**src/rtl/fifo_stream_pkg.sv**
```systemverilog
// Shared types and widths for the FIFO stream reader slice.
package fifo_stream_pkg;

  typedef enum logic [1:0] {
    IDLE = 2'd0,
    RUN  = 2'd1,
    HALT = 2'd2
  } state_e;

  localparam int DATA_W_DEF = 8;
  localparam int BEAT_CNT_W = 16;

endpackage

```
**src/rtl/stream_skid_buf.sv**
```systemverilog
// Two-entry valid/ready holding buffer; entry 0 is always the head.
module stream_skid_buf
  import fifo_stream_pkg::*;
#(
  parameter int DATA_W = DATA_W_DEF
) (
  input  logic              clk,
  input  logic              rst,
  input  logic              push,
  input  logic [DATA_W-1:0] push_data,
  input  logic              pop,
  output logic [DATA_W-1:0] head_data,
  output logic [1:0]        occupancy
);

  logic [1:0]        occ_q, occ_d;
  logic [DATA_W-1:0] ent0_q, ent0_d;
  logic [DATA_W-1:0] ent1_q, ent1_d;
  logic              do_pop;

  always_comb begin
    occ_d  = occ_q;
    ent0_d = ent0_q;
    ent1_d = ent1_q;
    do_pop = pop && (occ_q != 2'd0);
    case ({push, do_pop})
      2'b10: begin
        // a push into a full buffer is dropped; the issue logic never allows it
        if (occ_q == 2'd0) begin
          ent0_d = push_data;
          occ_d  = 2'd1;
        end else if (occ_q == 2'd1) begin
          ent1_d = push_data;
          occ_d  = 2'd2;
        end
      end
      2'b01: begin
        ent0_d = ent1_q;
        occ_d  = occ_q - 2'd1;
      end
      2'b11: begin
        if (occ_q == 2'd1) begin
          ent0_d = push_data;
        end else begin
          ent0_d = ent1_q;
          ent1_d = push_data;
        end
      end
      default: ;
    endcase
  end

  always_ff @(posedge clk) begin
    if (!rst) begin
      occ_q  <= 2'd0;
      ent0_q <= '0;
      ent1_q <= '0;
    end else begin
      occ_q  <= occ_d;
      ent0_q <= ent0_d;
      ent1_q <= ent1_d;
    end
  end

  assign head_data = ent0_q;
  assign occupancy = occ_q;

endmodule

```
**src/rtl/fifo_stream_reader.sv**
```systemverilog
// Pops the byte FIFO through its registered read port and presents the bytes
// as a valid/ready stream, framed with m_last every PKT_LEN beats.
//
// state | meaning
// IDLE  | no pops issued; waiting for en
// RUN   | popping whenever the buffer can absorb the byte
// HALT  | en dropped; no new pops, waiting for the in-flight byte to land
module fifo_stream_reader
  import fifo_stream_pkg::*;
#(
  parameter int DATA_W    = DATA_W_DEF,
  parameter int PKT_LEN   = 4,
  parameter int BUF_DEPTH = 2
) (
  input  logic                  clk,
  input  logic                  rst,
  input  logic                  en,
  input  logic                  fifo_empty,
  input  logic [DATA_W-1:0]     fifo_dout,
  output logic                  fifo_read_enable,
  output logic                  m_valid,
  output logic [DATA_W-1:0]     m_data,
  output logic                  m_last,
  input  logic                  m_ready,
  output logic                  busy,
  output logic [BEAT_CNT_W-1:0] beat_cnt
);

  localparam int               IDX_W    = (PKT_LEN > 1) ? $clog2(PKT_LEN) : 1;
  localparam logic [IDX_W-1:0] LAST_IDX = IDX_W'(PKT_LEN - 1);
  localparam logic [1:0]       DEPTH    = 2'(BUF_DEPTH);

  state_e                  state_q, state_d;
  logic                    inflight_q, inflight_d;
  logic [IDX_W-1:0]        pkt_idx_q, pkt_idx_d;
  logic [BEAT_CNT_W-1:0]   beat_cnt_q, beat_cnt_d;
  logic [1:0]              occ, occ_after;
  logic                    xfer;
  logic [DATA_W-1:0]       head_data;

  stream_skid_buf #(.DATA_W(DATA_W)) u_buf (
    .clk       (clk),
    .rst       (rst),
    .push      (inflight_q),
    .push_data (fifo_dout),
    .pop       (xfer),
    .head_data (head_data),
    .occupancy (occ)
  );

  always_comb begin
    m_valid   = (occ != 2'd0);
    xfer      = m_valid & m_ready;
    // a beat leaving this cycle frees its slot for the byte we pop now
    occ_after = occ - {1'b0, xfer};
    fifo_read_enable = (state_q == RUN) & ~fifo_empty &
                       ((occ_after + {1'b0, inflight_q}) < DEPTH);
    inflight_d = fifo_read_enable & ~fifo_empty;

    state_d = state_q;
    case (state_q)
      IDLE:    if (en) state_d = RUN;
      RUN:     if (!en) state_d = HALT;
      HALT: begin
        if (en)               state_d = RUN;
        else if (!inflight_q) state_d = IDLE;
      end
      default: state_d = IDLE;
    endcase

    pkt_idx_d  = pkt_idx_q;
    beat_cnt_d = beat_cnt_q;
    if (xfer) begin
      pkt_idx_d  = (pkt_idx_q == LAST_IDX) ? '0 : pkt_idx_q + IDX_W'(1);
      beat_cnt_d = beat_cnt_q + BEAT_CNT_W'(1);
    end

    m_data   = head_data;
    m_last   = m_valid & (pkt_idx_q == LAST_IDX);
    busy     = (state_q != IDLE) | m_valid;
    beat_cnt = beat_cnt_q;
  end

  always_ff @(posedge clk) begin
    if (!rst) begin
      state_q    <= IDLE;
      inflight_q <= 1'b0;
      pkt_idx_q  <= '0;
      beat_cnt_q <= '0;
    end else begin
      state_q    <= state_d;
      inflight_q <= inflight_d;
      pkt_idx_q  <= pkt_idx_d;
      beat_cnt_q <= beat_cnt_d;
    end
  end

endmodule

```
**config.mk**
```make
export PLATFORM = asap7
export DESIGN_NAME = fifo_stream_reader
export DESIGN_NICKNAME = d
export VERILOG_FILES = /design/src/rtl/fifo_stream_pkg.sv /design/src/rtl/stream_skid_buf.sv /design/src/rtl/fifo_stream_reader.sv
export SDC_FILE = /design/constraint.sdc
export NUM_CORES = 1
export LEC_CHECK = 0
export ABC_AREA = 1
export BUFFER_PORTS_ARGS = -buffer_cell BUFx2_ASAP7_75t_R
export CORE_MARGIN = 1.5
export CORE_UTILIZATION = 33
export CORNER = WC
export CTS_BUF_LIST = BUFx8_ASAP7_75t_R
export DETAILED_ROUTE_END_ITERATION = 10
export SYNTH_ARGS = -nofsm -noshare
export SYNTH_HDL_FRONTEND = slang
export SYNTH_SLANG_ARGS = --single-unit
```
**constraint.sdc**
```tcl
# times in ps, capacitances in fF
create_clock -name clk -period 480 [get_ports clk]
set_input_delay 96 -clock clk [delete_from_list [all_inputs] [get_ports clk]]
set_output_delay 96 -clock clk [all_outputs]
set_load 5 [all_outputs]
```
==> flow_summary_export.csv, run 1 <==
group,metric,value,unit
status,outcome,"complete, no violations",
sta,final.min_clock_period,464,ps
clock_network,clock_latency,69,ps
sta,final_max_slew_viol_count,0,
setup_path,r2r_start,"u_buf.occupancy[1]$_SDFFE_PN0P_",
global_routing,grt_util_m3,9.94,%
synth,synth_comb_area_leader,"compound AO/OA/AOI/OAI gates",
sta,fin_crit_sh,96.7,%
detailed_routing,vias,2441,
floorplan,die_x,13.1,um
setup_path,start_kind,"register",
detailed_routing,routed_via_density,6.12,
pwr,internal_power,0.119,mW
global_routing,grt_max_degree,22,
clock_network,cts_root_buffer,"BUFx8",
synth,synth.most_common_cell,"INVx1",
detailed_routing,drt_wl_total,676,um
floorplan,dieArea,171,um^2
floorplan,initial_core_util,34.3,%
sta,setup_viol_count_final,0,
clock_network,clock-sinks,39,
global_routing,grt_pass1_wl,1.10,mm
clock_network,cts-buffers-inserted,5,
synth,synth_common_cells,"INVx1, DFFHQNx1, AO21x1, AOI21x1, NOR2x1",
sta,rsz0062_at_grt,"no",
global_routing,grt_usage,5.01,%
pwr,leakage,501,nW
clock_network,tritoncts,"built",
layout,layout-drive-gt1-share,27.8,%
sta,fin_tns_setup,0,ps
pwr,p_clk_share,37.0,%
sta,hold_violations,0,
global_routing,busiest_layer,"M2",
sta,fmax,2.15,GHz
layout,insertedDiodeCount,0,
clock_network,cts_hold_buf,0,
pwr,p_comb_share,15.1,%
synth,synth_warnings,1,
placement,dp_hpwl,499,um
hold_path,hp-start,"en",
detailed_routing,ant_nets,0,
pwr,p_seq_share,47.8,%
global_routing,use_m2,11.3,%
detailed_routing,wl_per_cell,1.69,um
pwr,p_sw,0.0473,mW
run,maxCapViolations,0,
floorplan,rows,36,
synth,synth_compound_area_share,32.6,%
synth,syn_area,33.4,um^2
layout,layout.nets,339,
synth,syn_area_per_cell,0.120,um^2
synth,async_reset_ff_share,0,%
synth,yosys.area_share.simple,24.1,%
synth,synth_flop_cell,"DFFHQNx1",
setup_path,crit_type,"reg -> out",
floorplan,boundaryPins,41,
layout,nFillCells,526,
setup_path,crit_required,384,ps
layout,area_growth,18.0,%
setup_path,crit_arrival,368,ps
synth,synth_area_leaders,"DFFHQNx1, AOI21x1, AO21x1",
sta,fin_skew,3.80,ps
setup_path,end_kind,"output port",
synth,synth_cells,279,
synth,synth_adder_area_share,0,%
pwr,swShare,28.4,%
clock_network,clk_pin_slew,26,ps
floorplan,die_h,13.1,um
sta,slew_headroom,18.2,%
placement,dp_cells,387,
floorplan,core_area,97.6,um^2
clock_network,h-tree-depth,2,
placement,port_buffers,40,
setup_path,cp-startpoint,"u_buf.occupancy[0]$_SDFFE_PN0P_",
synth,synthXorXnorAreaFrac,0,%
layout,fin_cells,399,
pwr,ir_worst_vdd,0.00150,V
synth,yosys.area.top_type,"DFFHQNx1",
setup_path,worst-path-max-fanout,3,
global_routing,grt_pass1_vias,2360,
detailed_routing,first_iter_violations,52,
synth,yosysTopAreaCellShare,34.0,%
synth,syn-num-nets,292,
detailed_routing,drc,0,
placement,gp_congestion,0.518,
synth,ys_seq_area_share,34.0,%
detailed_routing,drt_first_pass_iters,2,
sta,tightest_slew,262,ps
synth,ys_ff_latch,39,
pwr,power_density,4220,nW/um^2
global_routing,grt-ovfl-total,0,
clock_network,clk_path_buf_depth,2,
hold_path,holdCritPathClass,"in -> reg",
synth,yosysUniqueCellTypes,27,
global_routing,m4_usage,1.35,%
[cell usage in the layout (no fill, tap or decap), drive strengths merged]
cell type,count
OA22,1
AO21,29
NOR2,30
OR3,2
AND2,8
AOI211,2
OA21,13
NAND3,3
BUF,57
OAI21,11
NOR3,3
AND3,11
INV,49
OAI22,8
AOI22,4
NAND2,25
AND4,2
AOI21,29
OA211,1
DFFHQN,39
[sequential cells by signal, summed over array words and instances (netlist names)]
signal           cells
beat_cnt            16
inflight_q           1
pkt_idx_q            2
state_q              2
u_buf.ent1_q         8
u_buf.head_data      8
u_buf.occupancy      2
[routing by layer]
metal  routed length (um)  share of wire [%]  up-vias
M5                     29                4.3        0
M6                      0                  0        0
M1                      -                  -     1009
M2                    286                 42     1303
M7                      0                  0        -
M3                    317                 47       99
M4                     42                6.2       30
[logic make-up after synthesis]
group | count (synthesis)
AND/OR/NAND/NOR | 84
flip-flops | 39
buffers and inverters | 58
AO/OA/AOI/OAI | 98
[critical path, stage by stage, from the launching register on]
cell      delay, ps
DFFHQNx1         93
BUFx3            42
NOR2x1           17
OA21x2           40
NOR2x1           23
OA21x2           40
BUFx2            42
[cell type report]
class	instances	area, um^2	share of cell area, %
clock buffer	5	0.875	2.22
clock inverter	3	0.292	0.739
inverter	46	2.08	5.28
multi-input combinational	182	18.9	48.0
sequential	39	11.4	28.8
tap	72	2.10	5.32
timing repair buffer	52	3.81	9.64
[final timing paths]
| path | to | slack (ps) | depth (start not counted) |
|---|---|---|---|
| setup / recovery | fifo_read_enable | 16 | 6 |
| hold / removal | state_q[1]$_SDFFE_PN0P_ | 57 | 3 |
| setup reg to reg | u_buf.ent1_q[7]$_SDFFE_PN0P_ | 55 | 7 |
| hold reg to reg | beat_cnt[6]$_SDFFE_PN0P_ | 95 | 1 |
[power groups by stage]
| stage | Combinational, mW | Sequential [mW] | Clock (mW) |
|---|---|---|---|
| global route | 0.0266 | 0.0797 | 0.0645 |
| finish | 0.0252 | 0.0797 | 0.0617 |
| detailed placement | 0.0247 | 0.0826 | 0 |
| global placement | 0.0246 | 0.0826 | 0 |
| floorplan | 0.0191 | 0.0824 | 0 |
| CTS | 0.0254 | 0.0798 | 0.0621 |
[what timing repair did]
item,4_1_cts,5_1_grt
setup buffers,3,1
pin swaps,0,0
cloned,0,0
gates resized for setup,1,0
setup endpoints to repair,1,1
[metrics by stage]
stage	hold WS [ps]	setup WS (ps)	total power [mW]	area [um^2]	utilization, %
after floorplan	89.4	78.2	0.102	33.4	-
after global placement	96.2	57.7	0.107	38.0	38.9
after detailed placement	94.6	58.0	0.107	38.0	38.9
after CTS	57.2	9.73	0.167	39.4	40.4
after global routing	58.2	3.70	0.171	39.5	40.4
final	57.4	15.7	0.167	39.5	40.4
(Power assumes the default switching activity.)
==> run 2: changes to the inputs <==
==> constraint.sdc (replaced) <==
# times in ps, capacitances in fF
create_clock -name clk -period 480 [get_ports clk]
set_input_delay 24 -clock clk [delete_from_list [all_inputs] [get_ports clk]]
set_output_delay 24 -clock clk [all_outputs]
set_load 5 [all_outputs]
==> flow_summary_export.csv, run 2 (synthesis gave the netlist of run 1 again) <==
group,metric,value,unit
pwr,power_density,4050,nW/um^2
detailed_routing,vias,2408,
sta,fin_crit_sh,90.2,%
floorplan,core_area,97.6,um^2
pwr,internal_power,0.117,mW
clock_network,clk_pin_slew,24,ps
detailed_routing,wl_per_cell,1.64,um
placement,post_dp_cell_area,37.8,um^2
global_routing,grt_pass1_wl,1.10,mm
setup_path,critical_path.max_stage_delay,132,ps
sta,final.min_clock_period,433,ps
detailed_routing,drc,0,
placement,dp_hpwl,500,um
hold_path,holdCritPathClass,"in -> reg",
floorplan,boundaryPins,41,
floorplan,die_x,13.1,um
clock_network,cts_setup_buffers,0,
status,outcome,"complete, no violations",
sta,final_max_slew_viol_count,0,
pwr,p_seq_share,50.0,%
run,maxCapViolations,0,
floorplan,initial_core_util,34.3,%
floorplan,dieArea,171,um^2
clock_network,clock_latency,67,ps
floorplan,rows,36,
setup_path,cp_slowest_cell,"DFFHQNx1",
layout,seq_area,11.4,um^2
setup_path,end_kind,"output port",
sta,slew_headroom,22.1,%
clock_network,clk_path_buf_depth,2,
setup_path,worst-path-max-fanout,9,
detailed_routing,drt-m2-wl,278,um
pwr,ir_worst_vdd,0.00121,V
pwr,leakage,496,nW
pwr,swShare,26.4,%
setup_path,crit_chain,"INVx1 > OA21x2 > NOR2x1 > OA21x2 > BUFx2",
layout,largest_reg_flops,16,
clock_network,h-tree-depth,2,
global_routing,grt_pass1_vias,2381,
layout,nFillCells,518,
clock_network,cts-buffers-inserted,5,
sta,tightest_slew,249,ps
setup_path,start_kind,"register",
sta,setup_slack,47.0,ps
detailed_routing,drt_wl_total,658,um
layout,finish.instance_area,39.5,um^2
placement,gp_congestion,0.523,
setup_path,crit_arrival,409,ps
layout,layout.cells.most_common_list,"BUFx2, INVx1, DFFHQNx1, AOI21x1, AO21x1",
global_routing,grt_max_degree,22,
sta,hold_violations,0,
detailed_routing,ant_nets,0,
pwr,p_clk_share,34.1,%
sta,fmax,2.31,GHz
sta,setup_viol_count_final,0,
layout,layout.nets,342,
placement,dp_worst_setup_slack,47.3,ps
global_routing,grt-ovfl-total,0,
setup_path,worst_path_most_repeated_cell,"OA21x2",
detailed_routing,first_iter_violations,49,
pwr,p_comb_share,15.9,%
layout,mostFrequentLayoutCell,"BUFx2",
sta,fin_tns_setup,0,ps
pwr,p_sw,0.0423,mW
sta,rsz0062_at_grt,"no",
clock_network,ctsResizeCount,0,
detailed_routing,dr_wl_m4,41,um
placement,port_buffers,40,
placement,dp_cells,385,
clock_network,tritoncts,"built",
detailed_routing,drt_first_pass_iters,2,
layout,multi_input_area,18.9,um^2
setup_path,crit_required,456,ps
clock_network,clock-sinks,39,
global_routing,grt_usage,4.97,%
layout,layout-drive-gt1-share,27.6,%
layout,fin_cells,402,
floorplan,die_h,13.1,um
detailed_routing,wl_m3,309,um
layout,area_growth,18.1,%
detailed_routing,routed_via_density,5.99,
clock_network,cts_root_buffer,"BUFx8",
sta,fin_skew,3.14,ps
layout,insertedDiodeCount,0,
setup_path,crit_type,"reg -> out",
## run 2: cell type report
cell class	instances	area share (%)
Clock buffer	5	2.21
Clock inverter	3	0.369
Inverter	46	5.24
Multi-Input combinational cell	182	47.9
Sequential cell	39	28.8
Tap cell	72	5.31
Timing Repair Buffer	55	10.1
## run 2: path summary, 6_finish.rpt
check / startpoint / endpoint / slack (ps) / depth (start not counted)
setup / recovery: u_buf.occupancy[1]$_SDFFE_PN0P_ / fifo_read_enable / 47 / 5
hold / removal: m_ready / pkt_idx_q[1]$_SDFFE_PN0P_ / 7 / 3
setup reg to reg: u_buf.occupancy[1]$_SDFFE_PN0P_ / u_buf.ent1_q[5]$_SDFFE_PN0P_ / 49 / 6
hold reg to reg: pkt_idx_q[0]$_SDFFE_PN0P_ / pkt_idx_q[0]$_SDFFE_PN0P_ / 95 / 1
## run 2: stage by stage
step	total power, mW	utilization [%]	hold slack [ps]
floorplan	0.102	-	33.5
global placement	0.107	38.8	60.6
detailed placement	0.107	38.8	62.1
global route	0.165	40.5	9.78
CTS	0.162	40.5	7.02
finish	0.160	40.5	7.23
## run 2: what timing repair did
action / in CTS / in global routing
hold endpoints to repair: 12 / 0
endpoints found under the setup margin: 0 / 0
hold buffers: 9 / 0
## run 2: routing by layer
| metal | track usage [%] | up-vias | share of wire [%] |
|---|---|---|---|
| M1 | - | 1015 | - |
| M2 | 11.1 | 1271 | 42 |
| M3 | 9.74 | 92 | 47 |
| M4 | 1.52 | 30 | 6.2 |
| M5 | 1.80 | 0 | 4.4 |
| M6 | 0 | 0 | 0 |
| M7 | 0 | - | 0 |
## run 2: power by group through the flow
stage	registers (mW)	clock network [mW]	logic [mW]
after CTS	0.0801	0.0558	0.0257
after detailed placement	0.0827	0	0.0247
after floorplan	0.0824	0	0.0191
final	0.0800	0.0546	0.0255
after global routing	0.0802	0.0581	0.0269
after global placement	0.0826	0	0.0246
## run 2: worst max-delay path: cells and delay by family, from the launching register on
kind,cells,cell delay [ps]
AOI/OAI and AO/OA,2,92
and+or+nand+nor,1,24
DFF,1,132
buffers and inverters,2,92
